**config.mk**
```make
export PLATFORM = asap7
export DESIGN_NAME = controlador_imediato
export DESIGN_NICKNAME = d
export VERILOG_FILES = /design/src/rtl/controlador_imediato_pkg.sv /design/src/rtl/controlador_imediato_extensor.sv /design/src/rtl/controlador_imediato.sv
export SDC_FILE = /design/constraint.sdc
export NUM_CORES = 1
export LEC_CHECK = 0
export ABC_AREA = 1
export BUFFER_PORTS_ARGS = -buffer_cell BUFx2_ASAP7_75t_R
export CORE_MARGIN = 1.5
export CORE_UTILIZATION = 57
export CORNER = TC
export CTS_CLUSTER_SIZE = 28
export DETAILED_ROUTE_END_ITERATION = 10
export GPL_TIMING_DRIVEN = 0
export PLACE_DENSITY = 0.83
export SLEW_MARGIN = 10
export SYNTH_ARGS = -nofsm -noshare
export SYNTH_HDL_FRONTEND = slang
export SYNTH_HIERARCHICAL = 1
export SYNTH_MINIMUM_KEEP_SIZE = 0
export SYNTH_SLANG_ARGS = --single-unit
```
**constraint.sdc**
```tcl
# times in ps, capacitances in fF
create_clock -name clock -period 300 [get_ports clock]
set_clock_uncertainty 10 [all_clocks]
set_input_delay 45 -clock clock [delete_from_list [all_inputs] [get_ports clock]]
set_output_delay 45 -clock clock [all_outputs]
set_load 1 [all_outputs]
```
**src/rtl/controlador_imediato_pkg.sv**
```systemverilog
// Shared definitions for the immediate controller: FSM state codes, instruction
// classes and the opcode boundaries that separate them.
package controlador_imediato_pkg;

   localparam logic [1:0] OCIOSO     = 2'd0;
   localparam logic [1:0] DECODIFICA = 2'd1;
   localparam logic [1:0] ESTENDE    = 2'd2;
   localparam logic [1:0] ENTREGA    = 2'd3;

   typedef enum logic [1:0] {
      CLASSE_R      = 2'd0,
      CLASSE_I      = 2'd1,
      CLASSE_J      = 2'd2,
      CLASSE_ILEGAL = 2'd3
   } classe_t;

   localparam logic [5:0] LIMITE_I      = 6'h10;
   localparam logic [5:0] LIMITE_J      = 6'h20;
   localparam logic [5:0] LIMITE_ILEGAL = 6'h30;

   // Opcode ranges are contiguous blocks of 16, so three compares suffice.
   function automatic classe_t classifica(input logic [5:0] opcode);
      if (opcode < LIMITE_I)
         return CLASSE_R;
      else if (opcode < LIMITE_J)
         return CLASSE_I;
      else if (opcode < LIMITE_ILEGAL)
         return CLASSE_J;
      else
         return CLASSE_ILEGAL;
   endfunction

endpackage

```
**src/rtl/controlador_imediato_extensor.sv**
```systemverilog
// Zero-extends either the 14-bit (I) or the 23-bit (J) immediate field to 32 bits.
module ExtensorDeBits (
   input  logic        controle,
   input  logic [13:0] tamanho14,
   input  logic [22:0] tamanho23,
   output logic [31:0] saida
);

   assign saida = controle ? {9'b0, tamanho23} : {18'b0, tamanho14};

endmodule

```
**src/rtl/controlador_imediato.sv**
```systemverilog
// Four-state instruction immediate decoder with a valid/ready handshake on both
// sides and a free-running count of delivered results.
module controlador_imediato
   import controlador_imediato_pkg::*;
(
   input  logic        clock,
   input  logic        reset,
   input  logic        in_valid,
   output logic        in_ready,
   input  logic [31:0] instr,
   output logic        out_valid,
   input  logic        out_ready,
   output logic [31:0] imm,
   output logic [1:0]  tipo,
   output logic [4:0]  rd,
   output logic        ilegal,
   output logic [15:0] contagem
);

   logic [1:0]  estado;
   logic [31:0] instr_reg;
   logic        seletor;
   logic [31:0] estendido;

   assign seletor = (tipo == CLASSE_J);

   ExtensorDeBits extensor (
      .controle  (seletor),
      .tamanho14 (instr_reg[13:0]),
      .tamanho23 (instr_reg[22:0]),
      .saida     (estendido)
   );

   // in_ready and out_valid are kept as their own flops so every port comes
   // straight from a register; they always track the state they belong to.
   always_ff @(posedge clock) begin
      if (reset) begin
         estado    <= OCIOSO;
         in_ready  <= 1'b1;
         out_valid <= 1'b0;
         instr_reg <= '0;
         imm       <= '0;
         tipo      <= '0;
         rd        <= '0;
         ilegal    <= 1'b0;
         contagem  <= '0;
      end else begin
         case (estado)
            OCIOSO: begin
               if (in_valid) begin
                  instr_reg <= instr;
                  rd        <= instr[25:21];
                  in_ready  <= 1'b0;
                  estado    <= DECODIFICA;
               end
            end
            DECODIFICA: begin
               tipo   <= classifica(instr_reg[31:26]);
               rd     <= instr_reg[25:21];
               estado <= ESTENDE;
            end
            ESTENDE: begin
               if (tipo == CLASSE_I || tipo == CLASSE_J)
                  imm <= estendido;
               else
                  imm <= '0;
               ilegal    <= (tipo == CLASSE_ILEGAL);
               out_valid <= 1'b1;
               estado    <= ENTREGA;
            end
            ENTREGA: begin
               if (out_ready) begin
                  out_valid <= 1'b0;
                  in_ready  <= 1'b1;
                  contagem  <= contagem + 16'd1;
                  estado    <= OCIOSO;
               end
            end
            default: begin
               estado    <= OCIOSO;
               in_ready  <= 1'b1;
               out_valid <= 1'b0;
            end
         endcase
      end
   end

endmodule

```
==> results of run 1 <==
where the power goes:
part | leakage [nW] | switching [W] | internal [W]
sequential | 19.7 | 0.00000785 | 0.000383
clock | 1.36 | 0.000109 | 0.0000645
combinational | 52.3 | 0.0000981 | 0.000102
total | 73.4 | 0.000215 | 0.000550
stage by stage:
| step | std cells | area (um^2) | util |
|---|---|---|---|
| after floorplan | 528 | 64.8 | - |
| after global placement | 692 | 73.4 | 0.676 |
| after detailed placement | 692 | 73.4 | 0.676 |
| after CTS | 744 | 77.5 | 0.713 |
| after global routing | 766 | 79.1 | 0.728 |
| final | 766 | 79.1 | 0.728 |
layer usage:
metal | track usage | vias to the layer above | wire, um | part of all wire
M3 | 0.172 | 232 | 615 | 0.49
M1 | - | 1967 | - | -
M7 | 0 | - | 0 | 0
M6 | 0 | 0 | 0 | 0
M4 | 0.0271 | 56 | 110 | 0.088
M5 | 0.0265 | 0 | 42 | 0.034
M2 | 0.181 | 2446 | 483 | 0.39
worst max path at each step:
stage,start,end,slack (ps),cells after the start
CTS,tipo[0]$_SDFFE_PP0P_,imm[13]$_SDFFE_PP0P_,38,9
global placement,tipo[0]$_SDFFE_PP0P_,imm[7]$_SDFFE_PP0P_,46,9
finish,tipo[0]$_SDFFE_PP0P_,imm[13]$_SDFFE_PP0P_,33,9
global route,tipo[0]$_SDFFE_PP0P_,imm[13]$_SDFFE_PP0P_,26,9
detailed placement,tipo[0]$_SDFFE_PP0P_,imm[13]$_SDFFE_PP0P_,42,9
floorplan,tipo[0]$_SDFFE_PP0P_,imm[10]$_SDFFE_PP0P_,53,9
worst max-delay path, delay by kind of cell, from the launching register on:
family          cells  cell delay, ps
buf+inv             4              84
compound gates      2              48
flops               1              62
simple gates        3              46
area by class of cell:
class                           instances  area (um^2)
Multi-Input combinational cell        290         30.6
Tie cell                                9        0.394
Timing Repair Buffer                  149         10.9
Fill cell                             547         29.5
Inverter                              100         4.51
Buffer                                 41         3.67
Sequential cell                        88         25.7
Clock buffer                           13         1.21
Tap cell                               76         2.22
synth_stat cells (all sizes together):
master / count / area [um^2]
NAND3: 6 / 1.09
AND2: 16 / 1.46
NOR2: 27 / 2.65
XOR2: 1 / 0.160
AO21: 41 / 3.59
OA21: 74 / 7.55
BUF: 41 / 3.67
DFFHQN: 88 / 25.7
AOI21: 4 / 0.467
OAI21: 8 / 0.933
TIELO: 1 / 0.0437
NAND2: 61 / 6.74
AND3: 12 / 1.05
AND4: 1 / 0.102
NOR3: 3 / 0.481
OA211: 34 / 3.97
AOI211: 1 / 0.175
INV: 100 / 4.51
AO221: 1 / 0.146
cells by family (layout without fill, tap and decap cells):
group	after synthesis	in the layout	synth area share
AND/OR/NAND/NOR	126	126	0.211
XOR/XNOR	1	1	0.00249
AO/OA/AOI/OAI	163	163	0.261
other	1	9	0.000679
buffers and inverters	141	303	0.127
flip-flops	88	88	0.398
what timing repair did:
| item | CTS | global route |
|---|---|---|
| gates resized for setup | 0 | 0 |
| endpoints found under the hold margin | 33 | 22 |
| hold buffers | 39 | 22 |
| setup buffers | 0 | 0 |
==> Flow_metrics.wiki, run 1 <==
{| class="wikitable"
! Metric !! Value
|-
| Routed Antenna Nets || 0
|-
| DR vias/cell || 6.14
|-
| Power density normalized to cell area || just under 10,000 nW/um^2
|-
| Path type of the worst min-delay path || in -> reg
|-
| Total Power || 0.000765 W
|-
| Launching point of the worst reg2reg path || tipo[0]$_SDFFE_PP0P_
|-
| Total Routing Usage GR || 0.0835
|-
| Worst slew margin || 0.813
|-
| Flip-flop count of the largest register, all copies and words added || 32
|-
| Result of the run || finished clean
|-
| Count of cell types in the netlist || 28
|-
| Leakage power of the design || 73.4 nW
|-
| Number of I/O port buffers || between 80 and 90
|-
| HPWL after detailed placement || ~940 um
|-
| Ys Warns || 33
|-
| First DRT Iteration DRCs || 71
|-
| Register-to-register setup slack || roughly 33 ps
|-
| Commonest cells after routing, fill and taps aside || BUFx2_ASAP7_75t_R (190), INVx1_ASAP7_75t_R (97), DFFHQNx1_ASAP7_75t_R (88)
|-
| Netlist area before placement || around 64 um^2
|-
| Overall die height || ~14 um
|-
| Number of hold violations in the final report || 0
|-
| CP max FO || 10
|-
| Global-route wire length before repair || 2.02 mm
|-
| Setup TNS || 0 ps
|-
| Capturing element type of the critical path || register
|-
| Critical path class || reg -> reg
|-
| Skew-Pair Late Insertion Delay || 66 ps
|-
| Proportion of synthesized chip area in sequential cells || 0.398
|-
| Max Freq || ~3800 MHz
|-
| Die Outline Area || 186 um^2
|-
| Hold Crit Start || in_valid
|-
| Wirelength, routed || around 1.3 mm
|-
| Slew @ Worst Pin || approximately 60 ps
|-
| CTS clk-pin slew, worst paths || around 39 ps
|-
| Destination of the worst register-to-register timing path || imm[13]$_SDFFE_PP0P_
|-
| VDD IR max || approximately 4300 uV
|-
| Delay of the slowest critical-path stage || roughly 62 ps
|-
| Wire per inst || 1.63 um
|-
| Crit path cell chain || INVx1, NOR2x1, BUFx12f, INVx8, BUFx12f, NAND2x2, NAND2x2, AO21x1, OA211x2
|-
| Worst Hold Endpoint || estado[0]$_SDFFE_PP0P_
|-
| CTS tree || built
|-
| Count of pins on the block boundary || 94
|-
| Final period demand of the worst path || 267 ps
|-
| Detailed-routing iteration count for the pre-antenna-repair pass || 4
|-
| Logic depth of the worst register-to-register path || 9
|-
| Required time at the worst-slack endpoint || between 300 and 400 ps
|-
| Count of maximum capacitance violations || 0
|-
| Number of global-route vias before repair || roughly 4.4k
|-
| Number of CTS-inserted buffers || 9
|-
| Chip width || about 14 um
|-
| Gp weighted congestion || ~0.52
|-
| Smallest hold slack || 13.3 ps
|-
| FF+latch count, synth || about 90
|-
| Initial cell density of the core || 0.593
|-
| Data arrival time at the worst-slack endpoint || 311 ps
|-
| Detailed-route via count || roughly 4.7k
|-
| Final Slew Violations || 0
|-
| Clock Sinks || 88
|-
| Final layout net count || 724
|-
| Most frequent standard cell in the layout excluding fill and tap cells || BUFx2_ASAP7_75t_R
|-
| Part of the cycle the worst path needs || 0.888
|-
| H-Tree Level Count || 3
|-
| Inserted Diodes || 0
|-
| Worst path setup slack after routing || 33.5 ps
|-
| Worst slack, placed || 41.9 ps
|-
| Largest net degree at the start of global routing || 13
|-
| Root cell of the clock tree || BUFx2_ASAP7_75t_R
|-
| Remaining DRCs || 0
|-
| Mapped Avg Cell Area || ~0.12 um^2
|-
| Slowest library cell on the worst path || DFFHQNx1_ASAP7_75t_R
|-
| Gate count of the mapped netlist || 520
|-
| Proportion of layout cells with a drive suffix above 1 || 0.523
|-
| Setup repair after global routing missed its margin || no
|-
| Overflow after GRT || 0
|-
| Endpoints failing setup || 0
|-
| Type of element launching the critical path || register
|-
| Buffer levels on the longest clock path || 2
|-
| Total core area || roughly 110 um^2
|-
| Area delta synth->final || 22.7%
|-
| Hold Path Cell Cnt || 3
|-
| Total number of placement rows || 38
|}
Note: power is estimated with default switching activity, not from simulation.
==> run 2: changes to the inputs <==
- CORE_UTILIZATION: 57 -> 54
- PLACE_DENSITY: 0.83 -> 0.81
- SLEW_MARGIN: 10 -> 40
- SYNTH_HIERARCHICAL: 1 -> not set
- SYNTH_MINIMUM_KEEP_SIZE: 0 -> not set
==> Flow_metrics.wiki, run 2 <==
{| class="wikitable"
! Metric !! Value
|-
| Result of the run || finished clean
|-
| Total Routing Usage GR || 0.0761 (-0.00740)
|-
| Commonest cells after routing, fill and taps aside || BUFx2_ASAP7_75t_R (160), INVx1_ASAP7_75t_R (86), DFFHQNx1_ASAP7_75t_R (79)
|-
| List of most frequent post-synthesis cells || INVx1_ASAP7_75t_R (86), DFFHQNx1_ASAP7_75t_R (79), OA21x2_ASAP7_75t_R (57), AO21x1_ASAP7_75t_R (34), OA211x2_ASAP7_75t_R (30)
|-
| M4 track demand over resource in global routing || 0.0275 (+0.000399)
|-
| Fill cells || 476 (-13%)
|-
| Capturing element type of the critical path || register
|-
| Netlist area before placement || 50.9 um^2 (-21%)
|-
| CTS tree || built
|-
| Mapped Avg Cell Area || 0.125 um^2 (+0.69%)
|-
| Launching point of the worst reg2reg path || estado[1]$_SDFFE_PP0P_
|-
| Post-Layout Cell Count || 628 (-18%)
|-
| Die Outline Area || 162 um^2 (-13%)
|-
| Delay of the slowest critical-path stage || 84 ps (+22 ps)
|-
| HPWL after detailed placement || 760 um (-19%)
|-
| Initial cell density of the core || 0.557 (-0.0361)
|-
| Top_reg_cell synth || DFFHQNx1_ASAP7_75t_R
|-
| Number of hold violations in the final report || 0 (unchanged)
|-
| Global-route wire length before repair || 1.64 mm (-19%)
|-
| Detailed-route via count || 3,805 (-19%)
|-
| Root cell of the clock tree || BUFx2_ASAP7_75t_R
|-
| M2 Use GR || 0.164 (-0.0168)
|-
| Hold Crit Start || instr[3]
|-
| Number of I/O port buffers || 80 (-9.1%)
|-
| Final layout net count || 589 (-19%)
|-
| Max Freq || 3740 MHz (-0.19%)
|-
| Total core area || 91.3 um^2 (-16%)
|-
| CP max FO || 10 (unchanged)
|-
| Overflow after GRT || 0 (unchanged)
|-
| Worst path setup slack after routing || 32.9 ps (-0.507 ps)
|-
| VDD IR max || 3850 uV (-10%)
|-
| Wire per inst || 1.63 um (-0.16%)
|-
| Count leader, synth || INVx1_ASAP7_75t_R
|-
| Crit path cell chain || INVx1, NAND2x1, INVx1, BUFx3, OA211x2
|-
| Wirelength, routed || 1.02 mm (-18%)
|-
| FF+latch count, synth || 79 (-10%)
|-
| Required time at the worst-slack endpoint || 354 ps (+10 ps)
|-
| Leakage power of the design || 56.6 nW (-23%)
|-
| Final period demand of the worst path || 267 ps (+0.507 ps)
|-
| Gate count of the mapped netlist || 408 (-22%)
|-
| Share of async-settable or async-resettable flops after synthesis || 0 (unchanged)
|-
| Most frequent cell on the critical path || INVx1_ASAP7_75t_R
|-
| Largest net degree at the start of global routing || 14 (+1)
|-
| Ys Warns || 1 (-97%)
|-
| First DRT Iteration DRCs || 103 (+45%)
|-
| Cell count after placement || 566 (-18%)
|-
| Worst slew margin || 0.789 (-0.0238)
|-
| Setup TNS || 0 ps (unchanged)
|-
| CTS clk-pin slew, worst paths || 41 ps (+2 ps)
|-
| Sequential standard cell area || 23.0 um^2 (-10%)
|-
| Count of maximum capacitance violations || 0 (unchanged)
|-
| Total number of placement rows || 35 (-7.9%)
|-
| Gp weighted congestion || 0.527 (+2.2%)
|-
| Part of the cycle the worst path needs || 0.890 (+0.00169)
|-
| Clock Sinks || 79 (-10%)
|-
| Detailed-routing iteration count for the pre-antenna-repair pass || 3 (-1)
|-
| H-Tree Level Count || 3 (unchanged)
|-
| Flip-flop count of the largest register, all copies and words added || 28 (-13%)
|-
| Path type of the worst min-delay path || in -> reg
|-
| Most congested layer reported by global routing || M2
|-
| Number of global-route vias before repair || 3,624 (-18%)
|-
| DR vias/cell || 6.06 (-1.3%)
|-
| Area share of the largest cell type after synthesis || 0.452 (+0.0543)
|-
| Launch point of the worst path || estado[1]$_SDFFE_PP0P_
|-
| Area of the multi-input gates || 21.9 um^2 (-28%)
|-
| Data arrival time at the worst-slack endpoint || 321 ps (+11 ps)
|-
| Type of element launching the critical path || register
|-
| Proportion of synthesized chip area in sequential cells || 0.452 (+0.0543)
|-
| Count of pins on the block boundary || 94 (unchanged)
|-
| Final Slew Violations || 0 (unchanged)
|-
| Chip width || 12.7 um (-6.8%)
|-
| Setup repair after global routing missed its margin || no
|-
| Dominant cells by area after synthesis || DFFHQNx1_ASAP7_75t_R (45%), OA21x2_ASAP7_75t_R (11%), INVx1_ASAP7_75t_R (7.4%)
|-
| Count of cell types in the netlist || 23 (-18%)
|-
| Top cell type by total area after synthesis || DFFHQNx1_ASAP7_75t_R
|-
| Inserted Diodes || 0 (unchanged)
|-
| Endpoints failing setup || 0 (unchanged)
|-
| Buffer levels on the longest clock path || 2 (unchanged)
|-
| Routed Antenna Nets || 0 (unchanged)
|-
| Skew-Pair Late Insertion Delay || 66 ps (about the same)
|-
| Area delta synth->final || 25.6%
|-
| Most frequent standard cell in the layout excluding fill and tap cells || BUFx2_ASAP7_75t_R
|-
| Overall die height || 12.7 um (-6.8%)
|-
| Critical path class || reg -> reg
|-
| Power density normalized to cell area || 10,900 nW/um^2 (+12%)
|-
| Slew @ Worst Pin || 67.4 ps (+7.61 ps)
|-
| Number of buffers added for setup after CTS || 0 (unchanged)
|-
| Proportion of layout cells with a drive suffix above 1 || 0.491 (-0.0321)
|-
| Remaining DRCs || 0 (unchanged)
|-
| Slowest library cell on the worst path || DFFHQNx1_ASAP7_75t_R
|-
| GR Layer Usage M3 || 0.148 (-0.0234)
|-
| Worst slack, placed || 39.7 ps (-2.20 ps)
|-
| Number of CTS-inserted buffers || 9 (unchanged)
|}
-- run 2: changes by cell type after synthesis, sizes merged, moves of 2 or more --
cell	before	now
INV	100	87
AND2	16	6
NAND2	61	29
DFFHQN	88	79
OAI21	8	6
BUF	41	28
AND3	12	5
OA211	34	30
AOI21	4	8
OA21	74	57
AO21	41	34
NOR3	3	1
-- run 2: repair_timing --
action                                  CTS  global route
hold endpoints to repair                 29            13
hold buffers                             33            13
gates resized for setup                   0             0
endpoints found under the setup margin    0             0
-- run 2: logic make-up after synthesis --
family / share of synthesized area
AOI/OAI and AO/OA: 0.280
buffers and inverters: 0.116
DFF: 0.452
and+or+nand+nor: 0.147
xor gates and xnor gates: 0.00315
other: 0.000859
-- run 2: stage by stage --
step           hold WS, ps  area, um^2  power (W)  utilization
2_1_floorplan         41.7        51.3   0.000486            -
3_3_place_gp          43.4        59.1   0.000520        0.647
3_5_place_dp          43.9        59.1   0.000522        0.647
4_1_cts              0.115        63.0   0.000694        0.690
5_1_grt              -1.63        63.9   0.000716        0.700
6_report              3.36        63.9   0.000695        0.700
-- run 2: critical path, delay by kind of cell, from the launching register on --
| family | cells | cell delay (ps) |
|---|---|---|
| AOI/OAI and AO/OA | 1 | 35 |
| buffers and inverters | 3 | 97 |
| DFF | 1 | 84 |
| and+or+nand+nor | 1 | 37 |
-- run 2: report_power, final --
part | total (W) | leakage, nW | internal [W] | switching [W]
Clock | 0.000177 | 1.65 | 0.0000674 | 0.000110
Sequential | 0.000361 | 17.7 | 0.000349 | 0.0000117
Combinational | 0.000157 | 37.3 | 0.0000821 | 0.0000746
-- run 2: path summary, 6_finish.rpt --
check / slack [ps] / to / cells after the start
max: 33 / imm[19]$_SDFFE_PP0P_ / 5
min: 3 / instr_reg[3]$_SDFFE_PP0P_ / 3
max reg2reg: 33 / imm[19]$_SDFFE_PP0P_ / 5
min reg2reg: 43 / out_valid$_SDFFE_PP0P_ / 1
-- run 2: metal layers --
metal	vias to the layer above	routed length, um	share of wire
M7	-	0	0
M5	0	52	0.051
M2	1955	399	0.39
M6	0	0	0
M4	66	93	0.091
M1	1574	-	-
M3	210	478	0.47
-- run 2: cell type report --
type / count / share of cell area
Inverter: 87 / 0.0597
Multi-Input combinational cell: 213 / 0.343
Sequential cell: 79 / 0.360
Tie cell: 9 / 0.00616
Clock buffer: 12 / 0.0178
Timing Repair Buffer: 126 / 0.144
Tap cell: 70 / 0.0319
Buffer: 28 / 0.0328
Clock inverter: 4 / 0.00502
==> run 3: changes to the inputs <==
- ABC_CLOCK_PERIOD_IN_PS: not set -> 300
- GPL_TIMING_DRIVEN: 0 -> not set
==> Flow_metrics.wiki, run 3 (same netlist as run 2, synthesis figures left out) <==
{| class="wikitable"
! Metric !! Value
|-
| Wire per inst || 1.68 um (+2.9%)
|-
| Slowest library cell on the worst path || DFFHQNx1_ASAP7_75t_R
|-
| VDD IR max || 4560 uV (+18%)
|-
| Global-route wire length before repair || 1.65 mm (+0.55%)
|-
| Cell count after placement || 544 (-3.9%)
|-
| Setup repair after global routing missed its margin || no
|-
| Leakage power of the design || 55.9 nW (-1.3%)
|-
| Root cell of the clock tree || BUFx2_ASAP7_75t_R
|-
| Post-Layout Cell Count || 611 (-2.7%)
|-
| Area of the multi-input gates || 21.9 um^2 (unchanged)
|-
| Clock Sinks || 79 (unchanged)
|-
| Part of the cycle the worst path needs || 0.874 (-0.0160)
|-
| Setup TNS || 0 ps (unchanged)
|-
| Overall die height || 12.7 um (unchanged)
|-
| HPWL after detailed placement || 695 um (-8.5%)
|-
| Buffer levels on the longest clock path || 2 (unchanged)
|-
| Critical path class || reg -> reg
|-
| Gp weighted congestion || 0.522 (-0.82%)
|-
| Fill cells || 461 (-3.2%)
|-
| H-Tree Level Count || 3 (unchanged)
|-
| CTS tree || built
|-
| Resized cells post-CTS || 0 (unchanged)
|-
| Max Freq || 3810 MHz (+1.8%)
|-
| CP top delay family || flip-flops
|-
| Count of pins on the block boundary || 94 (unchanged)
|-
| Proportion of layout cells with a drive suffix above 1 || 0.477 (-0.0141)
|-
| Required time at the worst-slack endpoint || 344 ps (-11 ps)
|-
| Number of CTS-inserted buffers || 9 (unchanged)
|-
| Chip width || 12.7 um (unchanged)
|-
| Remaining DRCs || 0 (unchanged)
|-
| Detailed-routing iteration count for the pre-antenna-repair pass || 2 (-1)
|-
| Number of buffers added for setup after CTS || 0 (unchanged)
|-
| Most frequent standard cell in the layout excluding fill and tap cells || BUFx2_ASAP7_75t_R
|-
| Final Slew Violations || 0 (unchanged)
|-
| Slew @ Worst Pin || 126 ps (+58.6 ps)
|-
| Capturing element type of the critical path || register
|-
| Detailed-route via count || 3,863 (+1.5%)
|-
| Routed Antenna Nets || 0 (unchanged)
|-
| Crit path cell chain || NAND2x1, NOR2x2, INVx2, BUFx6f, OA21x2
|-
| Wirelength, routed || 1.03 mm (about the same)
|-
| CTS clk-pin slew, worst paths || 42 ps (about the same)
|-
| Result of the run || finished clean
|-
| Total Routing Usage GR || 0.0764 (+0.000275)
|-
| Final layout net count || 572 (-2.9%)
|-
| Worst slew margin || 0.606 (-0.183)
|-
| CP max FO || 17 (+7)
|-
| Skew-Pair Late Insertion Delay || 66 ps (about the same)
|-
| Flip-flop count of the largest register, all copies and words added || 28 (unchanged)
|-
| Sequential standard cell area || 23.0 um^2 (unchanged)
|-
| Total number of placement rows || 35 (unchanged)
|-
| First DRT Iteration DRCs || 133 (+29%)
|-
| Count of maximum capacitance violations || 0 (unchanged)
|-
| Final period demand of the worst path || 262 ps (-4.79 ps)
|-
| Overflow after GRT || 0 (unchanged)
|-
| Number of I/O port buffers || 80 (unchanged)
|-
| Type of element launching the critical path || register
|-
| Path type of the worst min-delay path || in -> reg
|-
| DR vias/cell || 6.32 (+4.3%)
|-
| Power density normalized to cell area || 11,700 nW/um^2 (+7.6%)
|-
| Die Outline Area || 162 um^2 (unchanged)
|-
| Initial cell density of the core || 0.557 (unchanged)
|-
| Largest net degree at the start of global routing || 36 (+22)
|-
| Delay of the slowest critical-path stage || 83 ps (-2 ps)
|-
| Hold buffer count at CTS || 42 (+27%)
|-
| Data arrival time at the worst-slack endpoint || 306 ps (-15 ps)
|-
| Area delta synth->final || 24.5%
|-
| Number of hold violations in the final report || 0 (unchanged)
|-
| Number of global-route vias before repair || 3,664 (+1.1%)
|-
| Total core area || 91.3 um^2 (unchanged)
|-
| Inserted Diodes || 0 (unchanged)
|-
| Buffers & Inverters on Critical Path || 2 (-1)
|-
| Commonest cells after routing, fill and taps aside || BUFx2_ASAP7_75t_R (140), INVx1_ASAP7_75t_R (85), DFFHQNx1_ASAP7_75t_R (79)
|-
| Endpoints failing setup || 0 (unchanged)
|}
-- run 3: cell types whose count changed in the layout (fill, tap and decap cells not counted), sizes merged --
cell / previous run / this run
BUF: 166 / 149
-- run 3: metrics by stage --
| step | hold slack [ps] | setup WS [ps] | util | total power (W) | area (um^2) |
|---|---|---|---|---|---|
| 2_1_floorplan | 41.7 | 59.4 | - | 0.000486 | 51.3 |
| 3_3_place_gp | 43.6 | 46.1 | 0.631 | 0.000514 | 57.6 |
| 3_5_place_dp | 43.5 | 43.1 | 0.631 | 0.000516 | 57.6 |
| 4_1_cts | 0.205 | 40.2 | 0.687 | 0.000740 | 62.7 |
| 5_1_grt | 0.176 | 28.4 | 0.694 | 0.000762 | 63.4 |
| 6_report | 3.61 | 37.7 | 0.694 | 0.000741 | 63.4 |
-- run 3: layer usage --
metal | track usage | share of wire | wire (um) | vias to the layer above
M3 | 0.146 | 0.47 | 485 | 267
M7 | 0 | 0 | 0 | -
M5 | 0.0345 | 0.058 | 59 | 0
M4 | 0.0277 | 0.10 | 105 | 66
M2 | 0.167 | 0.37 | 375 | 1990
M6 | 0 | 0 | 0 | 0
M1 | - | - | - | 1540
-- run 3: final timing paths --
check	endpoint	cells after the start	startpoint	slack, ps
min reg2reg	out_valid$_SDFFE_PP0P_	1	out_valid$_SDFFE_PP0P_	43
max	instr_reg[5]$_SDFFE_PP0P_	5	estado[1]$_SDFFE_PP0P_	38
max reg2reg	instr_reg[5]$_SDFFE_PP0P_	5	estado[1]$_SDFFE_PP0P_	38
min	estado[1]$_SDFFE_PP0P_	3	out_ready	4
-- run 3: area by class of cell --
type                    instances  area share
clock buffers                  12      0.0260
clock inverters                 4     0.00575
inverters                      87      0.0605
multi-input cells             213       0.346
flip-flops and latches         79       0.364
well taps                      70      0.0322
tie cells                       9     0.00621
repair buffers                137       0.160
-- run 3: tightest hold or removal path: cells and delay by family --
kind | cells | cell delay, ps
buffers and inverters | 1 | 17
and+or+nand+nor | 2 | 37
-- run 3: power by group --
group          leakage, nW  internal, W  switching, W  total (W)
clock                 2.62     0.000109      0.000119   0.000228
combinational         35.6    0.0000786     0.0000735   0.000152
sequential            17.7     0.000349     0.0000117   0.000361
